File: src/rtl/cpu_controller_pkg.sv
// Shared opcode and phase encodings for the accumulator CPU sequencer.
package cpu_controller_pkg;

  localparam logic [2:0] OPCODE_HLT = 3'd0;
  localparam logic [2:0] OPCODE_SKZ = 3'd1;
  localparam logic [2:0] OPCODE_ADD = 3'd2;
  localparam logic [2:0] OPCODE_AND = 3'd3;
  localparam logic [2:0] OPCODE_XOR = 3'd4;
  localparam logic [2:0] OPCODE_LDA = 3'd5;
  localparam logic [2:0] OPCODE_STO = 3'd6;
  localparam logic [2:0] OPCODE_JMP = 3'd7;

  localparam logic [2:0] PHASE_INST_ADDR  = 3'd0;
  localparam logic [2:0] PHASE_INST_FETCH = 3'd1;
  localparam logic [2:0] PHASE_INST_LOAD  = 3'd2;
  localparam logic [2:0] PHASE_IDLE       = 3'd3;
  localparam logic [2:0] PHASE_OP_ADDR    = 3'd4;
  localparam logic [2:0] PHASE_OP_FETCH   = 3'd5;
  localparam logic [2:0] PHASE_ALU_OP     = 3'd6;
  localparam logic [2:0] PHASE_STORE      = 3'd7;

  // Opcodes that read an operand from memory and load the accumulator.
  function automatic logic is_aluop(input logic [2:0] op);
    return (op == OPCODE_ADD) || (op == OPCODE_AND) ||
           (op == OPCODE_XOR) || (op == OPCODE_LDA);
  endfunction

endpackage

File: src/rtl/cpu_controller_phase_counter.sv
// 3-bit wrapping phase counter with asynchronous reset and hold.
module cpu_phase_counter (
  input  logic       clk,
  input  logic       rst,
  input  logic       hold,
  output logic [2:0] phase
);

  always_ff @(posedge clk or posedge rst) begin
    if (rst)
      phase <= '0;
    else if (!hold)
      phase <= phase + 3'd1;
  end

endmodule

File: src/rtl/cpu_controller.sv
// 8-phase instruction sequencer: halted flag plus combinational strobe decode.
module cpu_controller
  import cpu_controller_pkg::*;
#(
  parameter bit HALT_STICKY = 1'b1
) (
  input  logic       clk,
  input  logic       rst,
  input  logic [2:0] opcode,
  input  logic       is_zero,
  output logic       sel,
  output logic       rd,
  output logic       ld_ir,
  output logic       inc_pc,
  output logic       ld_pc,
  output logic       ld_ac,
  output logic       data_e,
  output logic       wr,
  output logic       halt,
  output logic [2:0] phase
);

  logic halted;
  logic aluop;

  cpu_phase_counter u_phase_counter (
    .clk   (clk),
    .rst   (rst),
    .hold  (halted),
    .phase (phase)
  );

  // The counter steps to OP_FETCH on the same edge that sets halted, so it freezes at 5.
  always_ff @(posedge clk or posedge rst) begin
    if (rst)
      halted <= 1'b0;
    else if (HALT_STICKY && (phase == PHASE_OP_ADDR) && (opcode == OPCODE_HLT))
      halted <= 1'b1;
  end

  assign aluop = is_aluop(opcode);

  always_comb begin
    sel    = 1'b0;
    rd     = 1'b0;
    ld_ir  = 1'b0;
    inc_pc = 1'b0;
    ld_pc  = 1'b0;
    ld_ac  = 1'b0;
    data_e = 1'b0;
    wr     = 1'b0;
    halt   = 1'b0;
    if (halted) begin
      halt = 1'b1;
    end else begin
      case (phase)
        PHASE_INST_ADDR: begin
          sel = 1'b1;
        end
        PHASE_INST_FETCH: begin
          sel = 1'b1;
          rd  = 1'b1;
        end
        PHASE_INST_LOAD, PHASE_IDLE: begin
          sel   = 1'b1;
          rd    = 1'b1;
          ld_ir = 1'b1;
        end
        PHASE_OP_ADDR: begin
          inc_pc = (opcode != OPCODE_HLT);
          halt   = (opcode == OPCODE_HLT);
        end
        PHASE_OP_FETCH: begin
          rd = aluop;
        end
        PHASE_ALU_OP: begin
          rd     = aluop;
          inc_pc = (opcode == OPCODE_SKZ) && is_zero;
          ld_pc  = (opcode == OPCODE_JMP);
          data_e = (opcode == OPCODE_STO);
        end
        default: begin
          rd     = aluop;
          ld_ac  = aluop;
          ld_pc  = (opcode == OPCODE_JMP);
          wr     = (opcode == OPCODE_STO);
          data_e = (opcode == OPCODE_STO);
        end
      endcase
    end
  end

endmodule

File: config.mk
export PLATFORM = ihp-sg13g2
export DESIGN_NAME = cpu_controller
export DESIGN_NICKNAME = d
export VERILOG_FILES = /design/src/rtl/cpu_controller_pkg.sv /design/src/rtl/cpu_controller_phase_counter.sv /design/src/rtl/cpu_controller.sv
export SDC_FILE = /design/constraint.sdc
export NUM_CORES = 1
export LEC_CHECK = 0
export BUFFER_PORTS_ARGS = -buffer_cell sg13g2_buf_4
export CORE_AREA = 18 18 81 84
export CTS_BUF_LIST = sg13g2_buf_2
export DETAILED_ROUTE_END_ITERATION = 8
export DIE_AREA = 0 0 99 102
export SYNTH_ARGS = -nofsm -noshare
export SYNTH_HDL_FRONTEND = slang
export SYNTH_SLANG_ARGS = --single-unit
File: constraint.sdc
create_clock -name clk -period 1.35 [get_ports clk]
set_clock_uncertainty 0.2 [all_clocks]
set_input_delay 0.0675 -clock clk [delete_from_list [all_inputs] [get_ports clk]]
set_output_delay 0.0675 -clock clk [all_outputs]
set_load 0.02 [all_outputs]
Word-level counts from Yosys, hierarchy flattened --
Index checks and enable logic that the tools add are counted.
Word-level totals: flip-flop bits (word level) 4, bits of input ports 6, output and inout bits 12, word-level logic and storage cells 48
Operators by class: add/subtract/negate cells 1, equality and inequality tests 13, multiplexer cells 18, reductions and logical operators 14
Operator list (number):
- == test 3 bit, second input constant | 7
- two-way mux 1 bit | 16
- == test 3 x 2 -> 1 bit, second input constant | 4
- OR reduction 7 bit | 1
- == test 3 x 1 -> 1 bit, second input constant | 2
- logical NOT 3 bit | 2
- OR reduction 6 bit | 1
- one-hot mux 1 bit (2 select lines) | 2
- OR reduction 2 bit | 2
- OR reduction 4 bit | 1
- adder 3 x 1 -> 3 bit, second input constant | 1
- logical OR 1 bit | 3
- nonzero test 3 bit | 1
- OR reduction 3 bit | 1
- logical AND 1 bit | 2

Logic depth before layout (Yosys ltp) --
Gate-level depths: netlist of run 1.
word-level depth 6, gate-level depth with buffers 3, mapped depth without buffers 3

Modules after synthesis --
A second synthesis of run 1 with hierarchy kept.
Second synthesis, totals: cell total of the unflattened synthesis 34, area total of the unflattened synthesis 495.3 µm²
By module, submodules not included:
- cpu_controller | instances 1, cells an instance 25, area each 277.6 µm², sequential area each 49.0 µm²
- cpu_phase_counter | instances 1, cells an instance 9, area each 217.7 µm², sequential area each 147.0 µm²

Least setup slack after synthesis of run 1 --
No wires, ideal clock.
kind reg-to-output, from register u_phase_counter.phase[1], to output wr, arrival 799 ps, required time 1082 ps, slack 284 ps, cell stages (with the launch flop) 4, buffers on the path 0, cells stage by stage dfrbpq_1 nand3b_1 nor3_2 and2_1
On the way: longest elaborated chain between the ends 4, elaborated cells between the ends (all ways) 10, those cells by class eq/ne: 6; mux: 2; reduce/logical: 2
RTL lines:
- start, declared | RTL line cpu_controller_phase_counter.sv:6 | output logic [2:0] phase
- start signal, assigned | RTL line cpu_controller_phase_counter.sv:13 | phase <= phase + 3'd1;
- == test 3 bit (tied with other cells) | RTL line cpu_controller.sv:56 | case (phase)
- OR reduction 7 bit (no line) (*)
- two-way mux 1 bit (*) | RTL line cpu_controller.sv:56
- two-way mux 1 bit (*) | RTL line cpu_controller.sv:53 | if (halted) begin
- end, declared | RTL line cpu_controller.sv:18 | output logic wr,
Every way passes the cells marked *; elsewhere a longest branch is shown, timed or not.

Worst setup path after layout of run 1 --
from register u_phase_counter.phase[0], to output inc_pc
On the way: longest elaborated chain between the ends 3, elaborated cells between the ends (all ways) 4, those cells by class eq/ne: 2; mux: 2
RTL lines:
- == test 3 bit | RTL line cpu_controller.sv:56
- one-hot mux 1 bit (2 select lines) (*) | RTL line cpu_controller.sv:56
- two-way mux 1 bit (*) | RTL line cpu_controller.sv:53
- end, declared | RTL line cpu_controller.sv:14 | output logic inc_pc,
Marked as above.

==> flow_summary.json, run 1 <==
{
  "final_common_cell": "buf_4",
  "finalCriticalPeriod_ns": 1.169,
  "fin_util_pct": 20.05,
  "vias_per_cell": 4.964,
  "stdcell_count": 56,
  "hold_viol_final": 0,
  "nWellTaps": 0,
  "vdd_drop_max_uv": 9799,
  "worst_hold_slack_ns": 0.007191,
  "grt_use_metal3_pct": 3.902,
  "row_count": 17,
  "clkTransAtPathRegs_ns": 0.03,
  "detail-route-antenna-nets": 0,
  "die_area_um2": 10100,
  "grt_max_degree": 9,
  "critPathMaxFanout": 8,
  "hp-class": "in2reg",
  "crit_family": "simple AND/OR/NAND/NOR gates",
  "rsz0062_at_grt": "no",
  "port_buffers": 17,
  "initial_core_util_pct": 12.62,
  "fin_ws_ns": 0.1806,
  "antenna_found_initial": 0,
  "place_ws_ns": 0.3213,
  "critPathArrivalTime_ns": 0.90,
  "grt.metal4_usage_pct": 0,
  "post-dp-hpwl_um": 1070,
  "grtUsageTotal_pct": 2.003,
  "core_region_area_um2": 4010,
  "synth_top_area_cell": "dfrbpq_1",
  "syn_to_final_growth_pct": 58.78,
  "cts_max_path_buffers": 2,
  "endpoint_kind": "output port",
  "die_h_um": 102,
  "wl_per_cell_um": 22.59,
  "layout-drive-gt1-share_pct": 44.64,
  "n_antenna_cell": 0,
  "grt.busiest_layer": "Metal2",
  "grt_pass1_wl_um": 2030,
  "synth-seq-cells": 4,
  "slew_violations": 0,
  "crit_path_cell_trace": "nand2b_1, or2_2, a221oi_1, buf_4",
  "nets": 64,
  "setup_viol": 0,
  "syn_avg_cell_area_um2": 14.89,
  "tightest_slew_ns": 0.1497,
  "clock-root-buffer": "buf_2",
  "io_pins": 18,
  "final_cell_mix": "buf_4 (17), nor2_1 (4), dfrbpq_1 (4)",
  "cp_slowest_cell": "dfrbpq_1",
  "crit_path_start_kind": "register",
  "worstPathRequired_ns": 1.08,
  "drv_fanout": 0,
  "yosysSeqAreaShare_pct": 38.71,
  "syn_inst": 34,
  "finalWirelength_um": 1265,
  "syn_area_um2": 506.2,
  "leakagePower_nw": 203.6,
  "ys_types": 17,
  "max_freq_ghz": 0.8551,
  "path_class": "reg2out",
  "cts_buffers": 3,
  "cts_max_level": 1,
  "num_vias": 278,
  "yosysWarnings": 1,
  "setup_tns_ns": 0,
  "drt-pass1-iter-count": 2,
  "synthesis.nets": 40,
  "slew_headroom_pct": 94.03,
  "insertion_delay_ns": 0.14,
  "drt_iter0_drc": 21,
  "synth.area.top_cells": "dfrbpq_1 (39%), xnor2_1 (8.6%), or2_2 (6.5%)",
  "crit_buf_inv": 1,
  "use_metal2_pct": 4.090,
  "gp_congestion": 0.4882,
  "cts_sinks": 4,
  "grt.overflow.total": 0,
  "fin_crit_sh_pct": 86.63,
  "placedCellCount": 52,
  "cap_viol_max_count": 0,
  "synth_top_area_share_pct": 38.71,
  "nFillCells": 298,
  "cts_resized": 0,
  "grt_pass1_vias": 313,
  "cp_slowest_stage_delay_ns": 0.24,
  "cts_tree": "built",
  "die_w_um": 99,
  "power.density_nw_per_um2": 939.5,
  "route.detailed.drc": 0,
  "outcome": "finished, final reports clean"
}
## kinds of logic (layout without fill, tap and decap cells)
| family | Yosys count | count (layout) | synth area share, % |
|---|---|---|---|
| flip-flops | 4 | 4 | 38.71 |
| AO/OA/AOI/OAI | 1 | 1 | 2.867 |
| XOR/XNOR | 4 | 4 | 11.47 |
| buffers and inverters | 3 | 25 | 3.226 |
| AND/OR/NAND/NOR | 22 | 22 | 43.73 |
## timing repair
item / in CTS / in global routing
hold buffers: 1 / 0
setup buffers: 0 / 0
endpoints found under the hold margin: 2 / 0
## power by group
| part | switching [W] | internal [W] |
|---|---|---|
| logic | 0.000167 | 0.000206 |
| registers | 0.0000589 | 0.000250 |
| clock network | 0.0000303 | 0.0000433 |
| total | 0.000256 | 0.000499 |
## state kept, by name (all words and copies together), names as in the netlist
signal / flops
halted: 1
u_phase_counter.phase: 3
## worst reg2reg max path: stages, from the launching register on
cell and delay [ns]:
dfrbpq_1 0.18, buf_1 0.14, nor2b_1 0.13, nand2_1 0.09, xnor2_1 0.10
## path summary, 6_finish.rpt
kind	from	cells after the start	endpoint	slack (ns)
setup / recovery	u_phase_counter.phase[0]	4	inc_pc	0.18
setup reg to reg	halted	4	u_phase_counter.phase[2]	0.40
min in group asynchronous	rst	3	u_phase_counter.phase[0]	0.38
hold reg to reg	u_phase_counter.phase[0]	1	u_phase_counter.phase[0]	0.15
max in group asynchronous	rst	3	u_phase_counter.phase[1]	0.55
hold / removal	opcode[0]	3	halted	0.007
## cell type report
class / instances / area [um2] / area share, %
Timing Repair Buffer: 19 / 270.3 / 33.63
Sequential cell: 4 / 196.0 / 24.38
Inverter: 3 / 16.33 / 2.032
Clock buffer: 3 / 27.22 / 3.386
Multi-Input combinational cell: 27 / 293.9 / 36.57
## metal layers
layer / vias up / wire, um
Metal1: 159 / -
Metal2: 119 / 524
Metal3: 0 / 741
Metal4: 0 / 0
Metal5: - / 0
## stage by stage
stage,area (um2),total power [W]
6_report,803.8,0.0007552
3_5_place_dp,760.2,0.0006932
5_1_grt,803.8,0.0008152
2_1_floorplan,506.2,0.0005030
3_3_place_gp,760.2,0.0006928
4_1_cts,803.8,0.0007708
## cells in the mapped netlist
master and instances:
xnor2_1 3, or2_2 3, nand2_1 3, nor4_2 1
dfrbpq_1 4, nand3b_1 1, nor2_1 4, or2_1 1
and2_1 2, xor2_1 1, and4_1 1, nor2b_1 1
nor3_2 1, nand2b_1 2, a221oi_1 1, inv_1 3
nor3_1 2
Note: power is estimated with default switching activity, not from simulation.
==> inputs of run 2 (changes only) <==
--- a/config.mk
+++ b/config.mk
@@ -5,7 +5,7 @@
 export SDC_FILE = /design/constraint.sdc
 export NUM_CORES = 1
 export LEC_CHECK = 0
-export BUFFER_PORTS_ARGS = -buffer_cell sg13g2_buf_4
+export BUFFER_PORTS_ARGS = -buffer_cell sg13g2_buf_2
 export CORE_AREA = 18 18 81 84
 export CTS_BUF_LIST = sg13g2_buf_2
 export DETAILED_ROUTE_END_ITERATION = 8
==> flow_summary.json, run 2 (synthesized netlist as in run 1, its figures left out) <==
{
  "cts_max_path_buffers": 2,
  "cts_buffers": 3,
  "core_region_area_um2": 4010,
  "row_count": 17,
  "nWellTaps": 0,
  "fin_crit_sh_pct": 85.45,
  "die_w_um": 99,
  "clock-root-buffer": "buf_2",
  "wl_metal2_um": 551,
  "layout-drive-gt1-share_pct": 45.45,
  "fin_util_pct": 17.33,
  "place_ws_ns": 0.3497,
  "final_cell_mix": "buf_2 (20), nor2_1 (4), dfrbpq_1 (4)",
  "cp_slowest_cell": "dfrbpq_1",
  "nFillCells": 305,
  "largest-register": "u_phase_counter.phase",
  "detail-route-antenna-nets": 0,
  "cts_tree": "built",
  "slew_headroom_pct": 94.12,
  "drv_fanout": 0,
  "reg_top3": "u_phase_counter.phase (3), halted (1)",
  "metal4_length_um": 0,
  "crit_family": "simple AND/OR/NAND/NOR gates",
  "initial_core_util_pct": 12.62,
  "use_metal2_pct": 4.231,
  "antenna_found_initial": 0,
  "vdd_drop_max_uv": 7255,
  "wl_per_cell_um": 22.96,
  "path_class": "reg2out",
  "clkTransAtPathRegs_ns": 0.03,
  "cts_resized": 0,
  "port_buffers": 17,
  "setup_tns_ns": 0,
  "outcome": "finished, final reports clean",
  "stdcell_count": 55,
  "crit_buf_inv": 1,
  "placedCellCount": 52,
  "fin_ws_ns": 0.1965,
  "crit_path_cell_trace": "nand2b_1, or2_2, a221oi_1, buf_2",
  "postCtsSetupBuffers": 0,
  "critPathArrivalTime_ns": 0.89,
  "syn_to_final_growth_pct": 37.28,
  "finalCriticalPeriod_ns": 1.154,
  "cap_viol_max_count": 0,
  "drt_iter0_drc": 29,
  "grt_use_metal3_pct": 3.828,
  "hp-class": "in2async",
  "max_freq_ghz": 0.8669,
  "slew_violations": 0,
  "die_h_um": 102,
  "setup_viol": 0,
  "cp_slowest_stage_delay_ns": 0.24,
  "post-dp-hpwl_um": 1096,
  "cts_max_level": 1,
  "nets": 63,
  "insertion_delay_ns": 0.14,
  "grt_pass1_vias": 303,
  "wl_metal3_um": 711,
  "drt-pass1-iter-count": 2,
  "leakagePower_nw": 207.9,
  "hold_viol_final": 0,
  "n_antenna_cell": 0,
  "grt.metal4_usage_pct": 0,
  "largest_reg_flops": 3,
  "gp_congestion": 0.4986,
  "grt_max_degree": 9,
  "grt.overflow.total": 0,
  "crit_path_start_kind": "register",
  "cts_sinks": 4,
  "vias_per_cell": 4.800,
  "worstPathRequired_ns": 1.08,
  "grt_pass1_wl_um": 2044,
  "io_pins": 18,
  "route.detailed.drc": 0,
  "num_vias": 264,
  "grt.busiest_layer": "Metal2",
  "grtUsageTotal_pct": 2.013,
  "endpoint_kind": "output port",
  "die_area_um2": 10100,
  "rsz0062_at_grt": "no",
  "worst_hold_slack_ns": 0.003851,
  "final_common_cell": "buf_2",
  "tightest_slew_ns": 0.1474,
  "finalWirelength_um": 1263,
  "critPathMaxFanout": 8,
  "power.density_nw_per_um2": 1013,
  "cts_hold_buf": 0
}
==> run 2: worst paths after layout <==
check | from | end | slack, ns | depth (start not counted)
hold reg to reg | u_phase_counter.phase[0] | u_phase_counter.phase[0] | 0.15 | 1
hold / removal | rst | u_phase_counter.phase[1] | 0.004 | 2
min in group clk | opcode[0] | halted | 0.01 | 3
setup / recovery | u_phase_counter.phase[0] | inc_pc | 0.20 | 4
max in group asynchronous | rst | halted | 0.92 | 2
setup reg to reg | u_phase_counter.phase[1] | u_phase_counter.phase[2] | 0.37 | 3
==> run 2: per-layer routing <==
metal,vias to the layer above,share of wire (%)
Metal3,0,56
Metal4,0,0
Metal5,-,0
Metal1,158,-
Metal2,106,44
==> run 2: layout make-up <==
cell class,instances,area (um2),share of cell area [%]
Timing Repair Buffer,18,161.5,23.24
Clock buffer,3,27.22,3.916
Inverter,3,16.33,2.350
Multi-Input combinational cell,27,293.9,42.30
Sequential cell,4,196.0,28.20
==> run 2: where the power goes <==
part	internal, W	switching (W)
combinational	0.000154	0.000166
sequential	0.000250	0.0000624
clock	0.0000433	0.0000288
==> run 2: stage by stage <==
step	power, W	area [um2]
after floorplan	0.0005030	506.2
after global placement	0.0006371	667.7
after detailed placement	0.0006419	667.7
after CTS	0.0007158	694.9
after global routing	0.0007604	694.9
final	0.0007041	694.9
==> run 2: worst reg2reg max path: stages, from the launching register on <==
cell and delay [ns]:
dfrbpq_1 0.26, nor2b_1 0.18, nand2_1 0.09, xnor2_1 0.12
==> inputs of run 3 (changes only) <==
--- a/config.mk
+++ b/config.mk
@@ -5,7 +5,7 @@
 export SDC_FILE = /design/constraint.sdc
 export NUM_CORES = 1
 export LEC_CHECK = 0
-export BUFFER_PORTS_ARGS = -buffer_cell sg13g2_buf_2
+export BUFFER_PORTS_ARGS = -buffer_cell sg13g2_buf_1
 export CORE_AREA = 18 18 81 84
 export CTS_BUF_LIST = sg13g2_buf_2
 export DETAILED_ROUTE_END_ITERATION = 8
==> flow_summary.json, run 3 (synthesized netlist as in run 1, its figures left out) <==
{
  "outcome": "finished, final reports clean",
  "wl_per_cell_um": 22.87,
  "die_h_um": 102,
  "vdd_drop_max_uv": 6064,
  "tightest_slew_ns": 0.1401,
  "placedCellCount": 52,
  "stdcell_count": 55,
  "cts_max_level": 1,
  "finalCriticalPeriod_ns": 1.154,
  "finalWirelength_um": 1258,
  "grt_pass1_vias": 305,
  "drt_iter0_drc": 11,
  "drt-pass1-iter-count": 4,
  "worstPathRequired_ns": 1.08,
  "worst_hold_slack_ns": 0.0005295,
  "antenna_found_initial": 0,
  "vias_per_cell": 5.073,
  "grt.overflow.total": 0,
  "die_area_um2": 10100,
  "fin_ws_ns": 0.1958,
  "path_class": "reg2out",
  "final_cell_mix": "buf_1 (18), nor2_1 (4), dfrbpq_1 (4)",
  "place_ws_ns": 0.3334,
  "gp_congestion": 0.4968,
  "syn_to_final_growth_pct": 31.18,
  "critPathArrivalTime_ns": 0.89,
  "slew_violations": 0,
  "nets": 63,
  "die_w_um": 99,
  "port_buffers": 17,
  "r2r_end": "u_phase_counter.phase[2]",
  "r2r-start": "u_phase_counter.phase[1]",
  "largest_reg_flops": 3,
  "power.density_nw_per_um2": 1013,
  "layout-drive-gt1-share_pct": 14.55,
  "grt_max_degree": 9,
  "initial_core_util_pct": 12.62,
  "n_antenna_cell": 0,
  "max_freq_ghz": 0.8664,
  "row_count": 17,
  "hold_viol_final": 0,
  "reg2reg_depth": 3,
  "cts_max_path_buffers": 2,
  "setup_tns_ns": 0,
  "cts_hold_buf": 0,
  "core_region_area_um2": 4010,
  "clkTransAtPathRegs_ns": 0.03,
  "grtUsageTotal_pct": 2.055,
  "clock-root-buffer": "buf_2",
  "rsz0062_at_grt": "no",
  "largest-register": "u_phase_counter.phase",
  "hp-class": "in2async",
  "cts_tree": "built",
  "io_pins": 18,
  "cts_resized": 0,
  "setup_viol": 0,
  "reg_top3": "u_phase_counter.phase (3), halted (1)",
  "post-dp-hpwl_um": 1093,
  "cts_sinks": 4,
  "endpoint_kind": "output port",
  "crit_path_start_kind": "register",
  "drv_fanout": 0,
  "slew_headroom_pct": 94.41,
  "cap_viol_max_count": 0,
  "rrSetupSlack_ns": 0.41,
  "route.detailed.drc": 0,
  "grt_pass1_wl_um": 2052,
  "detail-route-antenna-nets": 0,
  "insertion_delay_ns": 0.14,
  "critPathMaxFanout": 7,
  "leakagePower_nw": 209.3,
  "nWellTaps": 0,
  "postCtsSetupBuffers": 0,
  "power_w": 0.0006728,
  "final_common_cell": "buf_1",
  "cts_buffers": 3,
  "fin_crit_sh_pct": 85.49,
  "num_vias": 279
}
## run 3: changes by cell type in the layout (fill, tap and decap cells not counted)
cell,before,now
buf_2,20,3
buf_1,1,18
## run 3: final cells by class
class,count,area [um2]
flip-flops and latches,4,196.0
inverters,3,16.33
repair buffers,18,130.6
fillers,302,3346
clock buffers,3,27.22
multi-input cells,27,293.9
## run 3: worst max path at each step
stage	from	to	slack, ns	depth (start not counted)
4_1_cts	u_phase_counter.phase[1]	wr	0.18	4
5_1_grt	u_phase_counter.phase[1]	wr	0.11	4
3_5_place_dp	u_phase_counter.phase[1]	wr	0.33	4
6_report	u_phase_counter.phase[1]	wr	0.20	4
2_1_floorplan	u_phase_counter.phase[1]	wr	0.28	3
3_3_place_gp	u_phase_counter.phase[1]	wr	0.32	4
## run 3: layer usage
layer	part of all wire [%]	wire length [um]	GRT usage (%)
Metal5	0	0	0
Metal4	0	0	0
Metal3	58	728	3.902
Metal2	42	530	4.325
## run 3: stage by stage
| stage | instance area (um2) | util, % |
|---|---|---|
| finish | 664.1 | 16.56 |
| CTS | 664.1 | 16.56 |
| detailed placement | 636.9 | 15.88 |
| floorplan | 506.2 | - |
| global placement | 636.9 | 15.88 |
| global route | 664.1 | 16.56 |
## run 3: report_power, final
group          internal (W)  total (W)  switching, W
clock             0.0000433  0.0000722     0.0000288
sequential         0.000250   0.000308     0.0000587
combinational      0.000130   0.000292      0.000162
## run 3: worst max-delay path, cell delays in order, from the launching register on
cell	delay, ns
dfrbpq_1	0.25
nand3b_1	0.16
nor3_2	0.12
and2_1	0.10
buf_1	0.12
